--- src/rtl/fetch_unit_if.sv ---
// Fetch unit bus bundle: PC generator handshake, instruction memory port and decode port.
// master = fetch unit side, slave = PC generator / memory / decode side.
interface fetch_unit_if;
  logic [31:0] pc;
  logic        pc_advance;
  logic        flush;
  logic        imem_req;
  logic [31:0] imem_addr;
  logic        imem_gnt;
  logic        imem_rvalid;
  logic [31:0] imem_rdata;
  logic        id_valid;
  logic        id_ready;
  logic [31:0] id_pc;
  logic [31:0] id_instr;

  modport master (
    input  pc, flush, imem_gnt, imem_rvalid, imem_rdata, id_ready,
    output pc_advance, imem_req, imem_addr, id_valid, id_pc, id_instr
  );

  modport slave (
    output pc, flush, imem_gnt, imem_rvalid, imem_rdata, id_ready,
    input  pc_advance, imem_req, imem_addr, id_valid, id_pc, id_instr
  );
endinterface

--- src/rtl/fetch_unit.sv ---
// Instruction fetch unit: single-outstanding memory requests feeding a DEPTH-entry
// circular buffer of {pc, instr} toward decode, with flush and drain of stale responses.
//   state | meaning
//   IDLE  | may issue a request
//   WAIT  | one request granted, awaiting rvalid
//   DRAIN | awaiting a response that will be discarded
module fetch_unit #(
  parameter int DEPTH = 2
) (
  input  logic         clock,
  input  logic         reset,
  fetch_unit_if.master bus
);

  localparam int PW = $clog2(DEPTH);
  localparam int CW = PW + 1;
  localparam logic [CW-1:0] DEPTH_C = CW'(DEPTH);

  typedef enum logic [1:0] {IDLE, WAIT, DRAIN} state_t;

  state_t        state, state_nxt;
  logic [PW-1:0] rd_ptr, wr_ptr;
  logic [CW-1:0] occ, occ_after_pop;
  logic [31:0]   tag;
  logic [31:0]   buf_pc    [DEPTH];
  logic [31:0]   buf_instr [DEPTH];
  logic          rst_q, hold, head_valid, pop, push, req, capture;
  logic          unused_pc_bits;

  assign unused_pc_bits = &{1'b0, bus.pc[1:0]};

  // Requests stay quiet in the reset cycle and the one after it.
  assign hold          = reset | rst_q;
  assign head_valid    = (occ != '0) && !reset;
  assign pop           = head_valid && bus.id_ready && !bus.flush;
  assign occ_after_pop = occ - CW'(pop);

  always_ff @(posedge clock) begin
    if (reset) state <= IDLE;
    else       state <= state_nxt;
  end

  always_comb begin
    state_nxt = state;
    req       = 1'b0;
    capture   = 1'b0;
    push      = 1'b0;
    case (state)
      IDLE: begin
        if (!bus.flush && !hold && (occ_after_pop < DEPTH_C)) begin
          req = 1'b1;
          if (bus.imem_gnt) begin
            capture   = 1'b1;
            state_nxt = WAIT;
          end
        end
      end
      WAIT: begin
        if (bus.imem_rvalid) begin
          push      = !bus.flush;
          state_nxt = IDLE;
        end else if (bus.flush) begin
          state_nxt = DRAIN;
        end
      end
      DRAIN: begin
        // The awaited response ends the drain even if another flush lands with it.
        if (bus.imem_rvalid) state_nxt = IDLE;
      end
      default: state_nxt = IDLE;
    endcase
  end

  always_ff @(posedge clock) begin
    if (reset) begin
      rst_q  <= 1'b1;
      rd_ptr <= '0;
      wr_ptr <= '0;
      occ    <= '0;
      tag    <= '0;
    end else begin
      rst_q <= 1'b0;
      if (capture) tag <= {bus.pc[31:2], 2'b00};
      if (bus.flush) begin
        rd_ptr <= '0;
        wr_ptr <= '0;
        occ    <= '0;
      end else begin
        if (push) wr_ptr <= wr_ptr + 1'b1;
        if (pop)  rd_ptr <= rd_ptr + 1'b1;
        occ <= occ + CW'(push) - CW'(pop);
      end
    end
  end

  always_ff @(posedge clock) begin
    if (push) begin
      buf_pc[wr_ptr]    <= tag;
      buf_instr[wr_ptr] <= bus.imem_rdata;
    end
  end

  assign bus.imem_req   = req;
  assign bus.imem_addr  = {bus.pc[31:2], 2'b00};
  assign bus.pc_advance = capture;
  assign bus.id_valid   = head_valid;
  assign bus.id_pc      = head_valid ? buf_pc[rd_ptr]    : 32'h0;
  assign bus.id_instr   = head_valid ? buf_instr[rd_ptr] : 32'h0000_0013;

endmodule

--- src/flat_wrapper.sv ---
// flat-port wrapper written by rule: the top's interface ports become plain ports
module fetch_unit_flat 
#(
  parameter int DEPTH = 2
)
  (clock, reset, bus_pc, bus_flush, bus_imem_gnt, bus_imem_rvalid, bus_imem_rdata, bus_id_ready, bus_pc_advance, bus_imem_req, bus_imem_addr, bus_id_valid, bus_id_pc, bus_id_instr);
  fetch_unit_if bus_i ();
  input  logic clock;
  input  logic reset;
  input wire logic [$bits(bus_i.pc)-1:0] bus_pc;
  input wire logic [$bits(bus_i.flush)-1:0] bus_flush;
  input wire logic [$bits(bus_i.imem_gnt)-1:0] bus_imem_gnt;
  input wire logic [$bits(bus_i.imem_rvalid)-1:0] bus_imem_rvalid;
  input wire logic [$bits(bus_i.imem_rdata)-1:0] bus_imem_rdata;
  input wire logic [$bits(bus_i.id_ready)-1:0] bus_id_ready;
  output wire logic [$bits(bus_i.pc_advance)-1:0] bus_pc_advance;
  output wire logic [$bits(bus_i.imem_req)-1:0] bus_imem_req;
  output wire logic [$bits(bus_i.imem_addr)-1:0] bus_imem_addr;
  output wire logic [$bits(bus_i.id_valid)-1:0] bus_id_valid;
  output wire logic [$bits(bus_i.id_pc)-1:0] bus_id_pc;
  output wire logic [$bits(bus_i.id_instr)-1:0] bus_id_instr;
  assign bus_i.pc = bus_pc;
  assign bus_i.flush = bus_flush;
  assign bus_i.imem_gnt = bus_imem_gnt;
  assign bus_i.imem_rvalid = bus_imem_rvalid;
  assign bus_i.imem_rdata = bus_imem_rdata;
  assign bus_i.id_ready = bus_id_ready;
  assign bus_pc_advance = bus_i.pc_advance;
  assign bus_imem_req = bus_i.imem_req;
  assign bus_imem_addr = bus_i.imem_addr;
  assign bus_id_valid = bus_i.id_valid;
  assign bus_id_pc = bus_i.id_pc;
  assign bus_id_instr = bus_i.id_instr;
  fetch_unit #(.DEPTH(DEPTH)) u_core (.clock(clock), .reset(reset), .bus(bus_i));
endmodule
--- config.mk ---
export PLATFORM = ihp-sg13g2
export DESIGN_NAME = fetch_unit_flat
export DESIGN_NICKNAME = d
export VERILOG_FILES = /design/src/rtl/fetch_unit_if.sv /design/src/rtl/fetch_unit.sv /design/src/flat_wrapper.sv
export SDC_FILE = /design/constraint.sdc
export NUM_CORES = 1
export LEC_CHECK = 0
export BUFFER_PORTS_ARGS = -buffer_cell sg13g2_buf_2
export CAP_MARGIN = 10
export CORE_AREA = 24 24 178 181
export DETAILED_ROUTE_END_ITERATION = 7
export DIE_AREA = 0 0 202 205
export PLACE_DENSITY = 0.87
export REMOVE_ABC_BUFFERS = 1
export SLEW_MARGIN = 20
export SYNTH_ARGS = -nofsm -noshare
export SYNTH_HDL_FRONTEND = slang
export SYNTH_SLANG_ARGS = --single-unit
--- constraint.sdc ---
create_clock -name clock -period 2.8 [get_ports clock]
set_input_delay 0.14 -clock clock [delete_from_list [all_inputs] [get_ports clock]]
set_output_delay 0.14 -clock clock [all_outputs]
set_load 0.01 [all_outputs]
==> results.md, run 1 <==
* Status: complete, but fails checks
* Failing checks: fanout limit
* Clock Skews at 0.0204 ns
* Actual slew at the worst max-slew pin at slightly below 0.4 ns
* First-pass GRT wire length at 45.2 mm
* Commonest non-fill, non-tap cell in the layout: buf_2
* Share of cells above drive strength 1 at approximately a fifth
* Crit. path cell count at 7
* Slew Viols, Final at 0
* I/O Pins at between 150 and 200
* Crit Path Category: reg2out
* Main combinational cell family by area after synthesis: multiplexers
* DRC viols at 0
* Ys Warns at 1
* Critical path startpoint category: flip-flop
* Vias/cell at 5.34
* # rows at 40
* Die area at 41400 µm²
* WHS Path Cells at 4
* Mean Syn Cell Area at roughly 21 µm²
* Setup TNS at 0 ns
* Primary FF master, synth: dfrbpq_1
* Number of global-route vias before repair at between 6000 and 7000
* DR iter-0 viols at approximately 330
* Max-Cap Viols at 0
* Hold_ws at slightly above 0.06 ns
* Synth cell types at 30
* Seq/Total Area, Yosys at 56.9%
* Initial antenna violation count at 0
* Pwr per Cell Area at 325 nW/µm²
* Routed Antenna Nets at 0
* CTS H-tree depth at 5
* Antenna fix cells at 0
* Total wire length at 30.4 mm
* Die height at 205 µm
* Fmax at 0.541 GHz
* Deepest clock path buffer count at 3
* Total Routing Usage GR at approximately a tenth
* TritonRoute pass-1 iters at 4
* Worst setup EP type: primary output
* Initial core utilization at ~60%
* Period utilization at 66.0%
* Nets at around 1200
* Die extent in x at between 200 and 250 µm
* Core area at between 20000 and 25000 µm²
* Metal3 routed WL at ~13 mm
* Port Buffer Count at ~160
* CTS tree: built
* Largest net degree at the start of global routing at 17
* Gp weighted congestion at ~0.55
* Layout fillers at roughly 800
* Wire length per cell at around 28 µm
* Final setup viols at 0
* XOR/XNOR share of the synthesized area at less than 1%
* Fin crit period at approximately 1.8 ns
* Max incr delay on CP at roughly 0.27 ns
* Worst EP arrival at between 1.5 and 2 ns
* CP required at between 2 and 3 ns
* Max rail drop VDD at between 0.004 and 0.005 V
* RSZ-0062 raised after global routing: no
* Max-slew headroom at 84.2%
* Clock Latency Late Sink at 0.39 ns
* DR vias at between 5000 and 6000
* Postcts setup bufs at 0
* CP Cell Sequence: buf_1 > buf_1 > buf_1 > buf_1 > a21oi_1 > nor2_1 > buf_2
* Clk slew on worst S/H paths at around 0.03 ns
* Routed length on Metal4 at roughly 470 µm
* Max-fanout violation count at 1
* CTS Root Cell: buf_8
* Top delay family on crit path: buffers and inverters
* Most frequent cells in the layout: buf_2 (166), dfrbpq_1 (162), tiehi (162)
* Post-synthesis compound-gate area fraction at about 6.5%
* Most common cell on crit path: buf_1
* Num CTS Buffers at between 40 and 50
* Tapcells at 0
* P_leak at 449 nW
* Reg2reg path depth at 6
* Metal2 WL at between 15 and 20 mm
* Area grow syn2layout at 34.0%
* Post-Syn Instances at 676
* Cell Area, Synth at 13900 µm²
* Synth Register Bits at approximately 160
* Worst Path Max Fanout at 8
* Buffers & Inverters on Critical Path at 5
* GRT overflow at 0
* # clock sinks at between 150 and 200
* Count of final hold-check violations at 0
* HPWL Detailed at roughly 20 mm
* Simple logic cell fraction of the synthesized area at 11.2%
* Multiplexer share of the synthesized area at a little under a fifth
* Max stage delay cell, worst path: dfrbpq_1
* Min-delay worst type: in2reg
-- where the power goes --
group,total (mW),switching (mW),internal [mW]
logic,0.307,0.137,0.170
clock network,2.48,0.785,1.70
registers,3.29,0.0340,3.26
-- synthesized netlist by cell type, drive strengths merged (2+ instances only) --
master	count	share of area, %
nand2	5	0.29
xnor2	2	0.21
nor2	65	3.4
mux2	141	18
nand2b	7	0.49
o21ai	19	1.2
nor2b	80	5.2
nor3	7	0.46
inv	2	0.078
nand3	14	0.91
and2	3	0.20
dfrbpq	162	57
buf	84	6.6
a21oi	77	5.0
-- state kept, by name, indices dropped and copies added (netlist names), named ones only --
name and count:
u_core.occ 2, u_core.rst_q 1, u_core.wr_ptr 1, u_core.tag 30, u_core.buf_pc 60, u_core.state 2
u_core.rd_ptr 1, u_core.buf_instr 64
-- worst paths after layout --
check | from | endpoint | slack [ns]
setup reg to reg | u_core.state[0] | u_core.buf_pc[0][8] | 1.12
hold reg to reg | u_core.buf_pc[0][9] | u_core.buf_pc[0][9] | 0.31
hold / removal | bus_id_ready | u_core.occ[1] | 0.06
setup / recovery | flip-flop | bus_id_instr[29] | 0.95
-- metrics by stage --
stage | power (mW) | instances | worst slack [ns] | instance area [µm²] | util (%)
floorplan | 3.44 | 756 | -0.0376 | 14200 | -
global placement | 3.54 | 981 | 1.16 | 16100 | 69.5
detailed placement | 3.55 | 981 | 1.14 | 16100 | 69.5
CTS | 6.06 | 1095 | 0.973 | 18700 | 80.5
global route | 6.24 | 1095 | 0.803 | 18700 | 80.5
finish | 6.08 | 1095 | 0.951 | 18700 | 80.5
-- tightest hold or removal path: stages --
cell and delay (ns):
buf_2 0.09, o21ai_1 0.06, a21oi_1 0.08, nor4_1 0.04
-- kinds of logic after synthesis --
logic type / count (synthesis)
AOI/OAI and AO/OA: 98
xor gates and xnor gates: 3
buffers and inverters: 86
DFF: 162
muxes: 141
other: 2
and+or+nand+nor: 184
-- what timing repair did --
action                                  4_1_cts  5_1_grt
hold buffers                                 63        0
endpoints found under the setup margin        0        0
resized for setup                             0        0
hold endpoints to repair                     95        0
-- final cells by class --
class	count	area [µm²]	area share (%)
clock buffers	49	1500	8.05
clock inverters	2	10.9	0.0582
inverters	2	10.9	0.0582
multi-input cells	426	5060	27.1
flip-flops and latches	162	7940	42.5
tie cells	166	1200	6.45
repair buffers	288	2960	15.9
-- per-layer routing --
layer,global-route usage (%),vias to the layer above,share of wire (%)
Metal1,-,3073,-
Metal2,25.8,2679,57
Metal3,14.3,99,42
Metal4,0.0425,0,1.5
Metal5,0,-,0
No activity file was read; power rests on OpenSTA's default activity.
==> run 2, diff against run 1 <==
- CORE_AREA: 24 24 178 181 -> 24 24 193 196
- DIE_AREA: 0 0 202 205 -> 0 0 217 220
- PLACE_DENSITY: 0.87 -> 0.77
- clock period: 2.8 -> 1.55 ns (I/O delays scaled with it)
==> run 2 against run 1 <==
  * The run still ends with fanout limit unresolved
  * Clock-buffer cell count is the same
  * Setup slack got worse by 0.82 ns
  * Global-route usage decreased by 2.1 points
  * Via count decreased by 4.8%
  * Sequential share of layout area decreased by 0.61 points
  * Final area up 1.5%
  * Register-to-register slack got worse by 0.92 ns
  * Cell count grew 2.1%
  * Flip-flop and latch count unchanged
  * First-iteration DRC count down 21%
  * Clock power is 78% higher
  * Clock skew fell by 0.014 ns
  * Critical path type unchanged
  * Critical endpoint is now bus_id_instr[22]
==> results.md, run 2 (same netlist as run 1, synthesis figures left out) <==
* Setup TNS at 0 ns
* FF-to-FF Start: u_core.occ[0]
* P_sw at between 1.5 and 2 mW
* Count of final hold-check violations at 0
* Core area at 28100 µm²
* Most frequent cells in the layout: buf_2 (175), tiehi (162), dfrbpq_1 (160)
* Switch share at approximately 15%
* Die area at 47700 µm²
* Sequential power share at a little over half
* Max rail drop VDD at 0.00626 V
* Post-Route Utilization at 67.5%
* Clock Latency Late Sink at ~0.37 ns
* Max-Cap Viols at 0
* Commonest non-fill, non-tap cell in the layout: buf_2
* P_leak at ~720 nW
* Final Cell Area at about 19000 µm²
* Hold_ws at approximately 0.27 ns
* Period utilization at 91.6%
* Top flop regs: u_core.buf_instr (64), u_core.buf_pc (60), u_core.tag (30)
* Worst setup EP type: primary output
* Total wire length at roughly 27 mm
* Combinational Power Share at under 10%
* # rows at 44
* First-pass GRT wire length at 41.5 mm
* Clock network power share at approximately two fifths
* Die extent in x at roughly 220 µm
* CTS H-tree depth at 5
* # clock sinks at ~160
* Port Buffer Count at 162
* Min-delay src: bus_imem_rdata[16]
* CTS tree: built
* Wire length per cell at 24.5 µm
* Slew Viols, Final at 0
* Worst EP arrival at roughly 1.3 ns
* Placed cell area at roughly 16000 µm²
* Layout fillers at between 1000 and 1500
* Max incr delay on CP at about 0.23 ns
* DRC viols at 0
* GRT overflow at 0
* Max reg flops at 64
* Pwr per Cell Area at approximately 570 nW/µm²
* Fmax at 0.704 GHz
* Tapcells at 0
* DR vias at approximately 5600
* Max-slew headroom at around nine tenths
* Share of cells above drive strength 1 at 20.8%
* Max stage delay cell, worst path: dfrbpq_1
* Num CTS Buffers at 49
* DR iter-0 viols at ~260
* Most flops, register: u_core.buf_instr
* Number of global-route vias before repair at around 6000
* Initial antenna violation count at 0
* PnR Total Power at around 11 mW
* Largest net degree at the start of global routing at 17
* Min-delay worst type: in2reg
* Deepest clock path buffer count at 3
* Status: complete, but fails checks
* Final setup viols at 0
* Gp weighted congestion at roughly 0.55
* Crit Path Category: reg2out
* Die height at 220 µm
* Failing checks: fanout limit
* Int Pwr at between 9 and 10 mW
* I/O Pins at between 150 and 200
* TritonRoute pass-1 iters at 4
* CP startpoint: u_core.occ[0]
* RSZ-0062 raised after global routing: no
* CP required at about 1.5 ns
* Critical path startpoint category: flip-flop
* CTS Root Cell: buf_8
* Clock Skews at approximately 0.006 ns
* Routed Antenna Nets at 0
* Clk slew on worst S/H paths at roughly 0.030 ns
* Fin crit period at 1.42 ns
* Nets at 1188
* Initial core utilization at approximately half
* Actual slew at the worst max-slew pin at around 0.27 ns
* Vias/cell at 4.98
* Worst Path Max Fanout at 7
* Area grow syn2layout at 36.0%
* Antenna fix cells at 0
* Max-fanout violation count at 1
* CP Cell Sequence: nor2_1 > or2_1 > buf_2 > buf_1 > nor2_1 > buf_2
* HPWL Detailed at about 20 mm
* Total Routing Usage GR at under 10%
-- run 2: cell types whose count changed in the layout (fill, tap and decap cells not counted) --
cell	change
buf_8	+1
dfrbpq_1	-2
dfrbpq_2	+2
buf_2	+9
buf_4	+2
dlygate4sd3_1	+7
buf_1	+4
-- run 2: what timing repair did --
| item | 4_1_cts | 5_1_grt |
|---|---|---|
| endpoints found under the hold margin | 101 | 0 |
| pin swaps | 0 | 2 |
| cloned | 0 | 0 |
| hold buffers | 70 | 0 |
| resized for setup | 1 | 5 |
| endpoints found under the setup margin | 10 | 50 |
| setup buffers | 0 | 8 |
-- run 2: area by class of cell --
class	instances	area, µm²	area share (%)
Sequential cell	162	7940	41.8
Multi-Input combinational cell	426	5060	26.7
Timing Repair Buffer	311	3240	17.1
Clock buffer	49	1500	7.93
Tie cell	166	1200	6.35
Clock inverter	2	10.9	0.0574
Inverter	2	10.9	0.0574
-- run 2: critical path, delay by kind of cell (launching register included) --
kind                   cells  cell delay, ns
DFF                        1            0.23
and+or+nand+nor            3            0.31
buffers and inverters      3            0.41
-- run 2: path summary, 6_finish.rpt --
check                       endpoint  slack [ns]  depth (start not counted)
max                 bus_id_instr[22]        0.13                          6
min          u_core.buf_instr[0][16]        0.27                          3
max reg2reg          u_core.state[0]        0.20                          6
min reg2reg          u_core.state[0]        0.30                          1
-- run 2: metal layers --
layer / track usage (%) / vias up / wire length [µm]
Metal1: - / 3112 / -
Metal2: 19.4 / 2399 / 15200
Metal3: 12.0 / 57 / 12000
Metal4: 0 / 0 / 230
Metal5: 0 / - / 0
-- run 2: power by group through the flow --
stage	sequential, mW	combinational (mW)	clock (mW)
after detailed placement	5.99	0.412	0
after CTS	5.94	0.520	4.48
after global routing	5.95	0.588	4.67
after floorplan	5.97	0.255	0
after global placement	5.99	0.404	0
final	5.94	0.534	4.42
-- run 2: per-stage QoR --
step	setup WS, ns	std cells
after CTS	0.00797	1110
after detailed placement	0.224	989
after global routing	0.00580	1118
after floorplan	-1.29	756
final	0.130	1118
after global placement	0.252	989
==> run 3, diff against run 2 <==
- ABC_AREA: default -> 1
- ABC_CLOCK_PERIOD_IN_PS: default -> 1400
- CORE_AREA: 24 24 193 196 -> 24 24 186 189
- DIE_AREA: 0 0 217 220 -> 0 0 210 213
- PLACE_DENSITY: 0.77 -> 0.81
- clock period: 1.55 -> 1.4 ns (I/O delays scaled with it)
==> run 3 against run 2 <==
  * The run still ends with fanout limit unresolved
  * Largest cell class unchanged
  * Final area grew 4.5%
  * Highest routed layer unchanged
  * Synthesized area up 1.7%
  * Total power increased by 13%
  * Routed wire length rose by 8.9%
  * Via count increased by 26%
==> results.md, run 3 <==
* Status: complete, but fails checks
* Failing checks: fanout limit
* Seq/Total Area, Yosys at 55.9%
* Worst EP arrival at 1.22 ns
* Primary FF master, synth: dfrbpq_1
* Commonest non-fill, non-tap cell in the layout: buf_2
* Initial antenna violation count at 0
* Antenna fix cells at 0
* # clock sinks at between 150 and 200
* Fmax at 0.772 GHz
* CTS Root Cell: buf_8
* DR iter-0 viols at 329
* Synth cell types at 21
* Hold_ws at approximately 0.022 ns
* Core area at 26300 µm²
* Nets at 1483
* Routed Antenna Nets at 0
* Clock Skews at roughly 0.0046 ns
* # rows at 43
* Combinational Power Share at 5.8%
* TritonRoute pass-1 iters at 5
* Gp weighted congestion at about 0.54
* Worst Path Max Fanout at 8
* Synth Register Bits at approximately 160
* Wire length per cell at around 21 µm
* Sequential power share at a little over half
* Pwr per Cell Area at a little over 600 nW/µm²
* Number of global-route vias before repair at just over 7000
* Largest cells by area after synthesis: dfrbpq_1 (56%), a21oi_1 (8.4%), nand2_1 (6.8%)
* Clock network power share at between 30% and 40%
* Critical path startpoint category: input pin
* Min-delay worst type: in2reg
* Max-slew headroom at a little over 90%
* First-pass GRT wire length at 46.4 mm
* Largest net degree at the start of global routing at 17
* CTS tree: built
* Clock Latency Late Sink at about 0.37 ns
* GRT overflow at 0
* Max reg flops at 64
* Most frequent cells in the layout: buf_2 (179), tiehi (162), dfrbpq_1 (161)
* CP required at ~1.3 ns
* CTS H-tree depth at 5
* Non-filler cells, final at 1413
* Worst setup EP type: primary output
* Actual slew at the worst max-slew pin at just under 0.2 ns
* Vias/cell at 4.96
* Max-Cap Viols at 0
* Deepest clock path buffer count at 3
* DR vias at 7005
* Die area at 44700 µm²
* Count of final hold-check violations at 0
* P_sw at 1.93 mW
* Int Pwr at 10.4 mW
* Fin crit period at between 1 and 1.5 ns
* Synth cell count leaders: dfrbpq_1 (162), nand2_1 (133), a21oi_1 (131)
* Synth area leader: dfrbpq_1
* Total wire length at about 30 mm
* P_leak at roughly 560 nW
* Switch share at ~16%
* RSZ-0062 raised after global routing: no
* Cell Area, Synth at roughly 14000 µm²
* Clk slew on worst S/H paths at around 0.020 ns
* Area grow syn2layout at 39.8%
* Initial core utilization at a little over half
* Top cell type's share of synthesized area at 55.9%
* Max-fanout violation count at 1
* I/O Pins at approximately 170
* Share of cells above drive strength 1 at about a fifth
* Top flop regs: u_core.buf_instr (64), u_core.buf_pc (60), u_core.tag (30)
* DRC viols at 0
* Max rail drop VDD at 0.0127 V
* Period utilization at 92.5%
* Port Buffer Count at 162
* HPWL Detailed at about 22 mm
* Ys Warns at 1
* Die height at 213 µm
* Mean Syn Cell Area at between 10 and 15 µm²
* Crit Path Category: in2out
* Most flops, register: u_core.buf_instr
* Final setup viols at 0
* Num CTS Buffers at between 40 and 50
* Placed cell count at between 1000 and 1500
* Slew Viols, Final at 0
* Count leader, synth: dfrbpq_1
* Die extent in x at approximately 210 µm
* Post-Syn Instances at ~950
* Total Routing Usage GR at 8.85%
* Tapcells at 0
run 3: cell types whose count changed after synthesis, sizes merged, moves of 4 or more:
cell,delta
nor2,+61
nand2,+129
buf,+11
inv,+104
a21oi,+54
nor2b,+13
nand3,+17
nand2b,-4
o21ai,+44
mux2,-141
run 3: power groups by stage:
stage	clock, mW	combinational, mW	sequential (mW)
6_report	4.89	0.714	6.72
5_1_grt	5.16	0.801	6.73
3_3_place_gp	0	0.560	6.76
2_1_floorplan	0	0.375	6.74
4_1_cts	4.95	0.698	6.72
3_5_place_dp	0	0.580	6.77
run 3: critical path, cell delays in order:
cell and delay, ns:
dlygate4sd3_1 0.36, buf_2 0.13, nor2_2 0.11, nand2b_1 0.10
nor3_2 0.13, nand2_2 0.09, buf_4 0.11, inv_1 0.04
buf_2 0.09
run 3: worst paths after layout:
check	startpoint	endpoint	slack, ns	cells after the start
worst max-delay path	reset	bus_pc_advance	0.11	9
worst min-delay path	bus_pc[25]	u_core.tag[25]	0.02	5
worst max register to register	u_core.state[0]	u_core.buf_instr[0][18]	0.17	9
worst min register to register	u_core.buf_pc[0][6]	u_core.buf_pc[0][6]	0.28	2
run 3: cell type report:
class | count | area [µm²]
clock inverter | 2 | 10.9
fill | 1101 | 6460
sequential | 162 | 7940
inverter | 106 | 581
tie | 166 | 1200
timing repair buffer | 340 | 3660
clock buffer | 49 | 1500
multi-input combinational | 588 | 4930
run 3: cells by family (layout without fill, tap and decap cells):
group                     after synthesis  in the layout  share of synthesized area, %
AOI/OAI and AO/OA                     194            194                          12.4
xor gates and xnor gates                1              1                         0.102
DFF                                   162            162                          55.9
other                                   2            166                         0.102
and+or+nand+nor                       393            393                          21.9
buffers and inverters                 201            497                          9.53
run 3: per-layer routing:
layer   vias up  GRT usage [%]  wire [µm]
Metal5        -              0          0
Metal4        0              0        580
Metal2     3045           22.9      16800
Metal3      122           13.6      12500
Metal1     3838              -          -
run 3: per-stage QoR:
step / power (mW) / instance area (µm²) / TNS [ns] / setup WS [ns] / util [%]
3_3_place_gp: 7.32 / 17100 / 0 / 0.171 / 65.1
5_1_grt: 12.7 / 19800 / 0 / 0.00343 / 75.4
2_1_floorplan: 7.11 / 14600 / -202.04 / -1.76 / -
3_5_place_dp: 7.35 / 17100 / 0 / 0.0846 / 65.1
4_1_cts: 12.4 / 19700 / 0 / 0.00243 / 74.9
6_report: 12.3 / 19800 / 0 / 0.105 / 75.4
run 3: what timing repair did:
action,in CTS,in global routing
endpoints found under the hold margin,101,0
setup endpoints to repair,55,100
setup buffers,1,1
gates resized for setup,4,34
pin swaps,1,1
hold buffers,64,0
gates cloned,0,0
